--- config.mk ---
export PLATFORM = ihp-sg13g2
export DESIGN_NAME = encoder83
export DESIGN_NICKNAME = d
export VERILOG_FILES = /design/src/rtl/encoder83_pkg.sv /design/src/rtl/encoder83_core.sv /design/src/rtl/encoder83.sv
export SDC_FILE = /design/constraint.sdc
export NUM_CORES = 1
export LEC_CHECK = 0
export ABC_AREA = 0
export BUFFER_PORTS_ARGS = -buffer_cell sg13g2_buf_2
export CORE_AREA = 25 25 88 91
export DETAILED_ROUTE_END_ITERATION = 7
export DIE_AREA = 0 0 113 116
export GPL_ROUTABILITY_DRIVEN = 1
export PLACE_DENSITY = 0.55
export SETUP_SLACK_MARGIN = 0.1
export SLEW_MARGIN = 20
export SYNTH_ARGS = -nofsm -noshare
export SYNTH_HDL_FRONTEND = slang
export SYNTH_SLANG_ARGS = --single-unit
--- constraint.sdc ---
create_clock -name clk -period 3.55 [get_ports clk]
set_input_delay 0.1775 -clock clk [delete_from_list [all_inputs] [get_ports clk]]
set_output_delay 0.1775 -clock clk [all_outputs]
set_load 0.01 [all_outputs]
--- src/rtl/encoder83_pkg.sv ---
// encoder83_pkg: definitions shared by the 8-to-3 encoder block.
//   IN_W / IDX_W : width of the source word and of the encoded index.
//   state_t      : output-stage occupancy (EMPTY, FULL).
//   result_t     : encoded index plus the illegal-word flag.
// Optional build macro: ENCODER83_PRIORITY_EN (multi-hot words encode
// to the highest set bit instead of being flagged).
package encoder83_pkg;

  localparam int IN_W  = 8;
  localparam int IDX_W = 3;

  typedef enum logic {
    EMPTY = 1'b0,
    FULL  = 1'b1
  } state_t;

  typedef struct packed {
    logic [IDX_W-1:0] idx;
    logic             err;
  } result_t;

  // Result used for every word that cannot be encoded as-is.
  localparam result_t RESULT_ERR = '{idx: '0, err: 1'b1};

endpackage

--- src/rtl/encoder83_core.sv ---
// encoder83_core: purely combinational map from a source word to result_t.
//   in_code : source word, bit k stands for value k
//   res     : {idx, err}
// Policy:
//   zero word        -> idx 0, err 1
//   single bit k     -> idx k, err 0
//   two or more bits -> ENCODER83_PRIORITY_EN defined : idx = highest bit, err 0
//                       ENCODER83_PRIORITY_EN undefined: idx 0, err 1
module encoder83_core
  import encoder83_pkg::*;
(
  input  logic [IN_W-1:0] in_code,
  output result_t         res
);

  logic [3:0]       ones;
  logic [IDX_W-1:0] hi;

  // Population count and index of the highest set bit. Scanning upward
  // lets later (higher) bits overwrite hi, so it ends on the top one.
  always_comb begin
    ones = '0;
    hi   = '0;
    for (int i = 0; i < IN_W; i++) begin
      if (in_code[i]) begin
        ones = ones + 4'd1;
        hi   = IDX_W'(i);
      end
    end
  end

  always_comb begin
    res = RESULT_ERR;
    if (ones == 4'd1) begin
      res = '{idx: hi, err: 1'b0};
    end else if (ones > 4'd1) begin
`ifdef ENCODER83_PRIORITY_EN
      res = '{idx: hi, err: 1'b0};
`else
      res = RESULT_ERR;
`endif
    end
  end

endmodule

--- src/rtl/encoder83.sv ---
// encoder83: registered 8-to-3 encoder with a one-entry output stage and
// a saturating count of flagged words.
// Ports:
//   clk, rst_n           : rising-edge clock, asynchronous active-low reset
//   en                   : enable; low stops new words being accepted
//   in_valid, in_ready   : input handshake, in_code is the source word
//   out_valid, out_ready : output handshake, out_idx/out_err is the result
//   err_cnt              : accepted words flagged out_err, saturates at all-ones
//   dbg_state            : current output-stage state, for observation
// Optional build macro: ENCODER83_PRIORITY_EN (see encoder83_core).
//
// Handshake: a transfer happens on a rising clk edge where valid and ready
// are both high. in_ready = en & (!out_valid | out_ready), so it depends
// combinationally on out_ready; a held result stays stable until taken.
module encoder83
  import encoder83_pkg::*;
#(
  parameter int CNT_W = 8
) (
  input  logic             clk,
  input  logic             rst_n,
  input  logic             en,
  input  logic             in_valid,
  input  logic [IN_W-1:0]  in_code,
  output logic             in_ready,
  output logic             out_valid,
  input  logic             out_ready,
  output logic [IDX_W-1:0] out_idx,
  output logic             out_err,
  output logic [CNT_W-1:0] err_cnt,
  output state_t           dbg_state
);

  state_t  state_q, state_d;
  result_t res_q;
  result_t core_res;
  logic    accept;

  encoder83_core u_core (
    .in_code (in_code),
    .res     (core_res)
  );

  assign out_valid = (state_q == FULL);
  assign in_ready  = en & (~out_valid | out_ready);
  assign accept    = in_valid & in_ready;
  assign out_idx   = res_q.idx;
  assign out_err   = res_q.err;
  assign dbg_state = state_q;

  always_ff @(posedge clk or negedge rst_n) begin
    if (!rst_n) begin
      state_q <= EMPTY;
    end else begin
      state_q <= state_d;
    end
  end

  always_comb begin
    state_d = state_q;
    unique case (state_q)
      EMPTY: if (accept) state_d = FULL;
      // Accepting while FULL implies out_ready, so the slot is refilled.
      FULL:  if (!accept && out_ready) state_d = EMPTY;
      default: state_d = EMPTY;
    endcase
  end

  // Result register only loads on acceptance, which keeps it stable while
  // the downstream stalls (acceptance is impossible then).
  always_ff @(posedge clk or negedge rst_n) begin
    if (!rst_n) begin
      res_q <= '0;
    end else if (accept) begin
      res_q <= core_res;
    end
  end

  always_ff @(posedge clk or negedge rst_n) begin
    if (!rst_n) begin
      err_cnt <= '0;
    end else if (accept && core_res.err && (err_cnt != {CNT_W{1'b1}})) begin
      err_cnt <= err_cnt + 1'b1;
    end
  end

endmodule

* After elaboration in Yosys (flattened, before gate mapping)
Cells that the tools add are included.
Widths: inputs -> output; s select.
** Word-level totals
- Bits in registers :: 13
- Output and inout port bits :: 15
- Logic and storage cells :: 41
** Operators by class
- Add/sub/neg operators :: 8
- Eq/ne operators :: 2
- Muxes and demuxes :: 19
- Bitwise logic cells :: 4
- Reduce and logical (&&, ||, !) cells :: 4
** Operators with widths (number)
- $mux 4 :: 8
- $add 4x1->4 const B :: 6
- $mux 3 :: 4
- $add 8x1->8 const B :: 1
- $ne 8x8->1 const B :: 1
- $eq 4x1->1 const B :: 1
- $mux 1 :: 4
- $mux 2 :: 2
- $logic_and 1x1->1 :: 3
- $add 1x1->2 const B :: 1
- $and 1x1->1 :: 2
- $pmux 1 s2 :: 1
- $logic_not 1->1 :: 1
- $not 1->1 :: 1
- $or 1x1->1 :: 1

* Logic depth before layout (Yosys ltp)
Gate-level depths: netlist of the first run.
- Word-level depth :: 19
- Depth in mapped cells :: 7

* Modules after synthesis
Synthesis of the first run repeated with hierarchy kept, for this count alone.
** Second synthesis, totals
- Cell total of the unflattened synthesis :: 80
- Area total of the unflattened synthesis :: 1386.1 sq um
** Modules (own cells, without submodules)
- encoder83 :: times used 1, cells each 50, area each 1079.5 sq um
- encoder83_core :: times used 1, cells each 30, area each 306.6 sq um

* Worst setup path before layout of the first run
Ideal clock, no wire load.
- Path type :: in2reg
- Start :: in in_code[2]
- End :: reg err_cnt[5]
- Arrival :: 1.151 ns
- Required time :: 3.427 ns
- Path slack :: 2.275 ns
- Stages :: 6
- Path through :: xnor2_1 > xnor2_1 > mux2_1 > a221oi_1 > nand4_1 > xnor2_1
** On the way
- Longest elaborated chain between the ends :: 15
** Ends and longest elaborated chain
- start, declared :: line encoder83.sv:24 : input logic [IN_W-1:0] in_code,
- $mux 4 (*) :: line encoder83_core.sv:25 : if (in_code[i]) begin
- $add 4x1->4 :: line encoder83_core.sv:26 : ones = ones + 4'd1;
- $mux 4 (*) :: line encoder83_core.sv:25
- $add 4x1->4 :: line encoder83_core.sv:26
- $mux 4 (*) :: line encoder83_core.sv:25
- $add 4x1->4 :: line encoder83_core.sv:26
- $mux 4 (*) :: line encoder83_core.sv:25
- $add 4x1->4 :: line encoder83_core.sv:26
- $mux 4 (*) :: line encoder83_core.sv:25
- $add 4x1->4 :: line encoder83_core.sv:26
- $mux 4 (*) :: line encoder83_core.sv:25
- $eq 4x1->1 (*) :: line encoder83_core.sv:34 : if (ones == 4'd1) begin
- $mux 4 (*) :: line encoder83_core.sv:34
- $logic_and 1x1->1 (*) (2 in a row) :: line encoder83.sv:82 : end else if (accept && core_res.err && (err_cnt != {CNT_W{1'b1}})) begin
- end signal, assigned :: line encoder83.sv:83 : err_cnt <= err_cnt + 1'b1;
- end, declared :: line encoder83.sv:30 : output logic [CNT_W-1:0] err_cnt,
Mark *: on every way between the ends. The rest lies on a longest branch, timed or not.
A chain may end at the register's enable or synchronous reset.

* Worst setup path in the final report of the first run
Same ends and word-level chain as after synthesis.

==> results of run 1 <==
cell usage after synthesis (3+ instances only):
cell / count / area [um2]
a21o_1: 4 / 50.8
a21oi_1: 4 / 36.3
and3_1: 3 / 38.1
dfrbpq_1: 13 / 637
inv_1: 6 / 32.7
mux2_1: 3 / 54.4
nand2_1: 5 / 36.3
nand3_1: 4 / 36.3
nor3_1: 6 / 54.4
o21ai_1: 3 / 27.2
xnor2_1: 8 / 116
layout make-up:
class / count / area [um2] / share of cell area
Clock inverter: 1 / 5.44 / 0.00348
Clock buffer: 3 / 27.2 / 0.0174
Inverter: 6 / 32.7 / 0.0209
Multi-Input combinational cell: 54 / 604 / 0.386
Sequential cell: 13 / 637 / 0.407
Timing Repair Buffer: 29 / 259 / 0.166
power groups by stage:
stage	combinational [uW]	clock, uW	sequential (uW)
after floorplan	32.4	0	266
after global placement	79.0	0	262
after detailed placement	79.6	0	263
after CTS	80.3	50.3	259
after global routing	86.3	55.5	262
final	76.8	48.2	259
cells by family (layout without fill, tap and decap cells):
| family | count (synthesis) | count (layout) | synth area share |
|---|---|---|---|
| buffers and inverters | 8 | 39 | 0.0366 |
| AOI/OAI and AO/OA | 14 | 14 | 0.120 |
| DFF | 13 | 13 | 0.494 |
| xor gates and xnor gates | 10 | 10 | 0.113 |
| and+or+nand+nor | 27 | 27 | 0.194 |
| muxes | 3 | 3 | 0.0423 |
per-stage QoR:
step | utilization | worst slack (ns) | power (uW) | hold slack, ns
global route | 0.390 | 2.15 | 403 | 0.224
detailed placement | 0.382 | 2.05 | 343 | 0.284
global placement | 0.382 | 2.10 | 341 | 0.285
CTS | 0.390 | 2.25 | 390 | 0.216
finish | 0.390 | 2.26 | 384 | 0.220
floorplan | - | 2.28 | 298 | 0.275
tightest hold or removal path: stages:
cell and delay [ns]:
buf_2 0.05, nand2b_1 0.08, nand2_1 0.05
worst paths after layout:
| check | from | to | slack [ns] | cells after the start |
|---|---|---|---|---|
| worst max-delay path | in_code[2] | err_cnt[5]$_DFFE_PN0P_ | 2.26 | 7 |
| worst min-delay path | out_ready | dbg_state$_DFF_PN0_ | 0.22 | 3 |
| worst max register to register | err_cnt[0]$_DFFE_PN0P_ | err_cnt[5]$_DFFE_PN0P_ | 2.28 | 6 |
| worst min register to register | err_cnt[2]$_DFFE_PN0P_ | err_cnt[2]$_DFFE_PN0P_ | 0.30 | 1 |
| max in group asynchronous | rst_n | dbg_state$_DFF_PN0_ | 3.05 | 2 |
| min in group asynchronous | rst_n | err_cnt[6]$_DFFE_PN0P_ | 0.24 | 1 |
layer usage:
| layer | part of all wire | wire (um) | track usage |
|---|---|---|---|
| Metal3 | 0.46 | 1230 | 0.0473 |
| Metal2 | 0.53 | 1410 | 0.0679 |
| Metal4 | 0.0015 | 4 | 0 |
| Metal5 | 0 | 0 | 0 |
registers in the layout, summed over array words and instances (netlist names):
| name | flops |
|---|---|
| out_err | 1 |
| dbg_state | 1 |
| err_cnt | 8 |
| out_idx | 3 |
==> reports/metrics.cfg, run 1 <==
[synthesis]
synth_nets=88
netlist_instances=75
syn_avg_cell_area_um2=17.2
synth_ff_type=dfrbpq_1
seq_area_frac_synth=0.494
yosysWarnings=1
synth-seq-cells=13
synth_cell_types=22
syn_area_um2=1290

[die]
die_h_um=116
core_area_um2=4010
row_count=17
dieArea_um2=13100
start_util=0.321
nWellTaps=0
ioPinCount=28
fp.dieW_um=113

[power]
power_density_nw_per_um2=245
switching_share=0.227
irDropWorstVdd_v=0.00111
clkPwrFrac=0.125
seqPwrFrac=0.675
p_int_uw=296
combPwrFrac=0.200
p_leak_uw=0.158
p_switching_uw=87.3

[place]
place_area_um2=1530
dp.cells=102
hpwl_mm=2.23
gp_congestion=0.529
port_buffers=27

[timing]
rsz0062_at_grt=no
finalSetupViolCount=0
hold_violations=0
slew_viol_final=0
drv_fanout=0
maxSlewHeadroom=0.838
worstMarginPinSlew_ns=0.407
period_needed_ns=1.29
final.period_utilization=0.363
fmax_ghz=0.776
tns_ns=0
finClkSkew_ns=0.00542

[cts]
clock_sinks=13
clkTransAtPathRegs_ns=0.08
worstSkewPairLatency_ns=0.17
cts_buffers=3
postCtsSetupBuffers=0
cts_root_buf=buf_2
cts_tree=done
postCtsHoldBufs=0
htreeDepth=1
cts_resized=0
cts_buffer_depth=2

[drt]
wl_per_cell_um=25.0
antenna_left=0
wl_mm=2.65
drc_errors=0
num_vias=609
drtPass1Iterations=4
detail_route.vias_per_cell=5.75
drtIter0Drc=43

[layout]
final_common_cell=buf_2
fin_area_um2=1570
final_cell_mix=buf_2 (30), dfrbpq_1 (13), xnor2_1 (8)
area_growth_pct=21.5
layout-drive-gt1-share=0.283
antenna_cells=0
fin_nets=120
layout.cells.non_filler=106
nFillCells=268

[global_route]
antenna_found_initial=0
grt_max_degree=9
grt.total_usage=0.0283
grt_pass1_wl_mm=4.04
first_global_vias=638
overflow=0

[worst_setup_path]
cpMaxStageDelayCell=a221oi_1
critical_path_class=primary input to flop
cp.buffers_inverters=1
arrival_ns=1.36
crit_required_ns=3.62
endpoint_kind=flop
max_stage_delay_ns=0.36
worst_path_most_repeated_cell=xnor2_1
cp_max_fo=6
start_kind=primary input
path_cells=buf_2, xnor2_1, xnor2_1, mux2_1, a221oi_1, nand4_1, xnor2_1
crit_family=compound AO/OA/AOI/OAI gates

[hold_path]
min_path_type=primary input to flop

[run_status]
status=finished clean

[run]
maxCapViolCount=0

No activity file was read; power rests on OpenSTA's default activity.
==> inputs of run 2 (changes only) <==
--- a/config.mk
+++ b/config.mk
@@ -5,13 +5,13 @@
 export SDC_FILE = /design/constraint.sdc
 export NUM_CORES = 1
 export LEC_CHECK = 0
-export ABC_AREA = 0
+export ABC_AREA = 1
 export BUFFER_PORTS_ARGS = -buffer_cell sg13g2_buf_2
 export CORE_AREA = 25 25 88 91
 export DETAILED_ROUTE_END_ITERATION = 7
 export DIE_AREA = 0 0 113 116
 export GPL_ROUTABILITY_DRIVEN = 1
-export PLACE_DENSITY = 0.55
+export PLACE_DENSITY = 0.62
 export SETUP_SLACK_MARGIN = 0.1
 export SLEW_MARGIN = 20
 export SYNTH_ARGS = -nofsm -noshare
==> constraint.sdc (replaced) <==
create_clock -name clk -period 1.04 [get_ports clk]
set_input_delay 0.052 -clock clk [delete_from_list [all_inputs] [get_ports clk]]
set_output_delay 0.052 -clock clk [all_outputs]
set_load 0.01 [all_outputs]
==> reports/metrics.cfg, run 2 <==
[layout]
largest_reg_flops=8  ; unchanged
antenna_cells=0  ; unchanged
area_growth_pct=34.7
fin_nets=175  ; +46%
final_cell_mix=buf_2 (34), nand2_1 (23), buf_1 (22)
regMostFlops=err_cnt
final_common_cell=buf_2
multi_input_area_um2=769  ; +27%
regArea_um2=642  ; +0.85%
layout-drive-gt1-share=0.373  ; +0.0897
nFillCells=261  ; -2.6%

[drt]
num_vias=799  ; +31%
drtIter0Drc=15  ; -65%
wl_mm=3.19  ; +21%
detail_route.vias_per_cell=4.96  ; -14%
drc_errors=0  ; unchanged
antenna_left=0  ; unchanged
drtPass1Iterations=4  ; unchanged
wl_per_cell_um=19.8  ; -20%

[worst_setup_path]
endpoint_kind=flop
start_kind=flop
cpMaxStageDelayCell=dfrbpq_2
path_cells=nand2_2, nor2b_2, nand2_2, nor2b_2, nand2_2, nor2b_2, a21oi_2, nand2_2, nand2_1, nand2_1
worst_path_most_repeated_cell=nand2_2
cp.buffers_inverters=0  ; -1
critical_path_class=flop to flop
cp_max_fo=7  ; +1
max_stage_delay_ns=0.21  ; -0.15 ns
crit_family=simple AND/OR/NAND/NOR gates
arrival_ns=1.08  ; -0.28 ns
crit_required_ns=1.10  ; -2.52 ns

[cts]
cts_buffers=3  ; unchanged
clkTransAtPathRegs_ns=0.08  ; about the same
cts_tree=done
htreeDepth=1  ; unchanged
cts_root_buf=buf_2
cts_buffer_depth=2  ; unchanged
clock_sinks=13  ; unchanged
worstSkewPairLatency_ns=0.17  ; about the same
postCtsHoldBufs=0  ; unchanged

[synthesis]
synth_cell_types=19  ; -14%
synth_ff_type=dfrbpq_1
synth_top_area_share=0.438  ; -0.0567
synth.largest_area_cell=dfrbpq_1
syn_area_um2=1460  ; +13%
seq_area_frac_synth=0.438  ; -0.0567
yosysMostFrequentCell=nand2_1
yosysWarnings=1  ; unchanged
synth.area.top_cells=dfrbpq_1 (44%), nand2_1 (16%), nand3_1 (8.7%)
synth-seq-cells=13  ; unchanged
netlist_instances=105  ; +40%
synth_common_cells=nand2_1 (33), nand3_1 (14), dfrbpq_1 (13)
synth_nets=118  ; +34%
syn_avg_cell_area_um2=13.9  ; -19%

[power]
p_leak_uw=0.135  ; -14%
power_density_nw_per_um2=695  ; +180%
irDropWorstVdd_v=0.00503  ; +350%

[global_route]
overflow=0  ; unchanged
grt_max_degree=8  ; -1
grt_pass1_wl_mm=5.03  ; +25%
antenna_found_initial=0  ; unchanged
grt.total_usage=0.0344  ; +0.00603
first_global_vias=827  ; +30%

[run_status]
status=finished clean

[timing]
finalSetupViolCount=0  ; unchanged
slew_viol_final=0  ; unchanged
period_needed_ns=1.02
fmax_ghz=0.983
tns_ns=0  ; unchanged
drv_fanout=0  ; unchanged
maxSlewHeadroom=0.923  ; +0.0854
worstMarginPinSlew_ns=0.192  ; -0.214 ns
rsz0062_at_grt=yes
final.period_utilization=0.978
hold_violations=0  ; unchanged
setup_ws_ns=0.0225  ; -2.24 ns
finClkSkew_ns=0.00302  ; -0.00240 ns
hold_ws_ns=0.0763  ; -0.143 ns

[place]
gp_congestion=0.523  ; -0.98%
post-place-ws_ns=-0.0855  ; -2.14 ns
hpwl_mm=2.54  ; +14%
port_buffers=27  ; unchanged

[hold_path]
min_path_type=primary input to flop

[die]
row_count=17  ; unchanged
nWellTaps=0  ; unchanged
dieArea_um2=13100  ; unchanged
fp.dieW_um=113  ; unchanged
ioPinCount=28  ; unchanged
core_area_um2=4010  ; unchanged
die_h_um=116  ; unchanged
start_util=0.363  ; +0.0416

[run]
maxCapViolCount=0  ; unchanged

## run 2: cell families after synthesis
family	Yosys count	synth area share
simple gates	63	0.360
flops	13	0.438
buf+inv	12	0.0611
compound gates	10	0.0686
xor+xnor	6	0.0599
mux	1	0.0125
## run 2: cell type report
type | count | area share
clock inverters | 1 | 0.00278
flip-flops and latches | 13 | 0.328
repair buffers | 54 | 0.232
multi-input cells | 80 | 0.393
clock buffers | 3 | 0.0139
inverters | 10 | 0.0306
## run 2: final timing paths
kind | start | to | slack (ns) | cells after the start
min | out_ready | dbg_state$_DFF_PN0_ | 0.08 | 3
min in group asynchronous | rst_n | err_cnt[3]$_DFFE_PN0P_ | 0.12 | 1
max reg2reg | err_cnt[1]$_DFFE_PN0P_ | err_cnt[4]$_DFFE_PN0P_ | 0.02 | 10
max in group asynchronous | rst_n | dbg_state$_DFF_PN0_ | 0.66 | 2
min reg2reg | out_idx[2]$_DFFE_PN0P_ | out_idx[2]$_DFFE_PN0P_ | 0.30 | 2
max | err_cnt[1]$_DFFE_PN0P_ | err_cnt[4]$_DFFE_PN0P_ | 0.02 | 10
## run 2: report_power, final
group          switching (uW)  total (uW)  internal (uW)
combinational             188         382            194
clock                     100         161           61.0
sequential               35.6         819            783
## run 2: through the flow
step | std cells | power [uW] | cell area, um2 | utilization
2_1_floorplan | 105 | 1020 | 1480 | -
3_3_place_gp | 147 | 1170 | 1830 | 0.456
3_5_place_dp | 147 | 1180 | 1830 | 0.456
4_1_cts | 160 | 1360 | 1930 | 0.482
5_1_grt | 161 | 1440 | 1960 | 0.489
6_report | 161 | 1360 | 1960 | 0.489
## run 2: layer usage
| metal | vias up | GRT usage | routed length (um) |
|---|---|---|---|
| Metal5 | - | 0 | 0 |
| Metal4 | 0 | 0 | 15 |
| Metal3 | 4 | 0.0487 | 1200 |
| Metal2 | 337 | 0.0932 | 1980 |
| Metal1 | 458 | - | - |
## run 2: tightest hold or removal path: stages
cell and delay (ns):
buf_2 0.05, nor2b_1 0.04, nand2b_1 0.07
## run 2: timing repair
item                                    4_1_cts  5_1_grt
setup buffers                                 9        1
resized for setup                             3        5
endpoints found under the setup margin       11       12
pin swaps                                     3        3
==> inputs of run 3 (changes only) <==
--- a/config.mk
+++ b/config.mk
@@ -12,7 +12,6 @@
 export DIE_AREA = 0 0 113 116
 export GPL_ROUTABILITY_DRIVEN = 1
 export PLACE_DENSITY = 0.62
-export SETUP_SLACK_MARGIN = 0.1
 export SLEW_MARGIN = 20
 export SYNTH_ARGS = -nofsm -noshare
 export SYNTH_HDL_FRONTEND = slang
==> reports/metrics.cfg, run 3 (same netlist as run 2, synthesis figures left out) <==
[run_status]
status=finished, violations left
violations=negative setup slack

[layout]
largest_reg_flops=8  ; unchanged
final_cell_mix=buf_2 (32), nand2_1 (24), nand2_2 (14), nand3_1 (14), buf_1 (14)
layout.cells.non_filler=151  ; -6.2%
nFillCells=263  ; +0.77%
fin_nets=165  ; -5.7%
layout-drive-gt1-share=0.364  ; -0.00843
area_growth_pct=29.6
final_common_cell=buf_2
antenna_cells=0  ; unchanged
regMostFlops=err_cnt
fin_area_um2=1890  ; -3.8%

[drt]
drc_errors=0  ; unchanged
drtIter0Drc=12  ; -3
antenna_left=0  ; unchanged
num_vias=751  ; -6.0%
detail_route.vias_per_cell=4.97  ; +0.22%
wl_per_cell_um=20.2  ; +2.0%
wl_mm=3.06  ; -4.3%
drtPass1Iterations=3  ; -1

[cts]
clkTransAtPathRegs_ns=0.08  ; about the same
clock_sinks=13  ; unchanged
cts_buffer_depth=2  ; unchanged
postCtsHoldBufs=0  ; unchanged
worstSkewPairLatency_ns=0.18  ; about the same
cts_buffers=3  ; unchanged
htreeDepth=1  ; unchanged
cts_root_buf=buf_2
cts_tree=done

[die]
die_h_um=116  ; unchanged
dieArea_um2=13100  ; unchanged
ioPinCount=28  ; unchanged
start_util=0.363  ; unchanged
nWellTaps=0  ; unchanged
row_count=17  ; unchanged
core_area_um2=4010  ; unchanged
fp.dieW_um=113  ; unchanged

[run]
maxCapViolCount=0  ; unchanged

[global_route]
antenna_found_initial=0  ; unchanged
grt_max_degree=9  ; +1
grt.total_usage=0.0352  ; +0.000861
first_global_vias=839  ; +1.5%
grt_pass1_wl_mm=5.09  ; +1.2%
overflow=0  ; unchanged

[place]
gp_congestion=0.525  ; +0.27%
dp.cells=146  ; -0.68%
hpwl_mm=2.55  ; +0.36%
post-place-ws_ns=-0.0896  ; -0.00410 ns
port_buffers=27  ; unchanged
place_area_um2=1820  ; -0.60%

[timing]
maxSlewHeadroom=0.912  ; -0.0112
finClkSkew_ns=0.0130  ; +0.00996 ns
worstMarginPinSlew_ns=0.220  ; +0.0282 ns
period_needed_ns=1.05  ; +0.0302 ns
final.period_utilization=1.01  ; +0.0290
setup_ws_ns=-0.00766  ; -0.0302 ns
rsz0062_at_grt=yes
finalSetupViolCount=1  ; +1
slew_viol_final=0  ; unchanged
tns_ns=-0.00766  ; -0.00766 ns
drv_fanout=0  ; unchanged
fmax_ghz=0.955  ; -2.9%
hold_violations=0  ; unchanged

[worst_setup_path]
endpoint_kind=flop
cp_max_fo=7  ; unchanged
rrSetupSlack_ns=-0.008  ; -0.03 ns
crit_required_ns=1.10  ; about the same
start_kind=flop
arrival_ns=1.11  ; +0.03 ns
critical_path_class=flop to flop

[power]
irDropWorstVdd_v=0.00837  ; +67%
power_density_nw_per_um2=709  ; +2.0%
p_leak_uw=0.138  ; +2.4%
p_total_uw=1340  ; -1.8%

[hold_path]
min_path_type=primary input to flop

[run 3: final cells by class]
| cell class | count | area, um2 | share of cell area |
|---|---|---|---|
| multi-input combinational | 80 | 766 | 0.406 |
| sequential | 13 | 640 | 0.340 |
| timing repair buffer | 44 | 388 | 0.206 |
| inverter | 10 | 58.1 | 0.0308 |
| clock buffer | 3 | 27.2 | 0.0144 |
| clock inverter | 1 | 5.44 | 0.00289 |
[run 3: path summary, 6_finish.rpt]
path                                        startpoint                      to  cells past startpoint
worst max-delay path            err_cnt[0]$_DFFE_PN0P_  err_cnt[1]$_DFFE_PN0P_                     10
worst min-delay path                         out_ready     dbg_state$_DFF_PN0_                      3
worst max register to register  err_cnt[0]$_DFFE_PN0P_  err_cnt[1]$_DFFE_PN0P_                     10
worst min register to register  out_idx[2]$_DFFE_PN0P_  out_idx[2]$_DFFE_PN0P_                      2
max in group asynchronous                        rst_n     dbg_state$_DFF_PN0_                      2
min in group asynchronous                        rst_n  err_cnt[7]$_DFFE_PN0P_                      1
[run 3: power by group]
| group | switching [uW] | internal, uW |
|---|---|---|
| sequential | 32.9 | 779 |
| combinational | 179 | 178 |
| clock | 107 | 61.1 |
| total | 319 | 1020 |
[run 3: routing by layer]
metal	up-vias	global-route usage	routed length, um
Metal5	-	0	0
Metal1	433	-	-
Metal3	0	0.0518	1230
Metal4	0	0	0
Metal2	318	0.0932	1830
[run 3: per-stage QoR]
step                       util  hold WS (ns)
after detailed placement  0.453         0.257
after global routing      0.470        0.0528
final                     0.470        0.0707
after global placement    0.453         0.253
after floorplan               -         0.149
after CTS                 0.462        0.0667
[run 3: what timing repair did]
action                     CTS  global route
pin swaps                    2             4
setup buffers                0             1
setup endpoints to repair    7            11
resized for setup            1             7
[run 3: worst max-delay path, cell delays in order (launching register included)]
cell      delay [ns]
dfrbpq_2        0.21
nand2_2         0.06
nor2b_2         0.08
nand2_2         0.07
nor2b_2         0.07
nand2_2         0.07
nor2b_2         0.07
a21oi_2         0.09
nand2_2         0.11
nand2_1         0.07
nand2_1         0.03
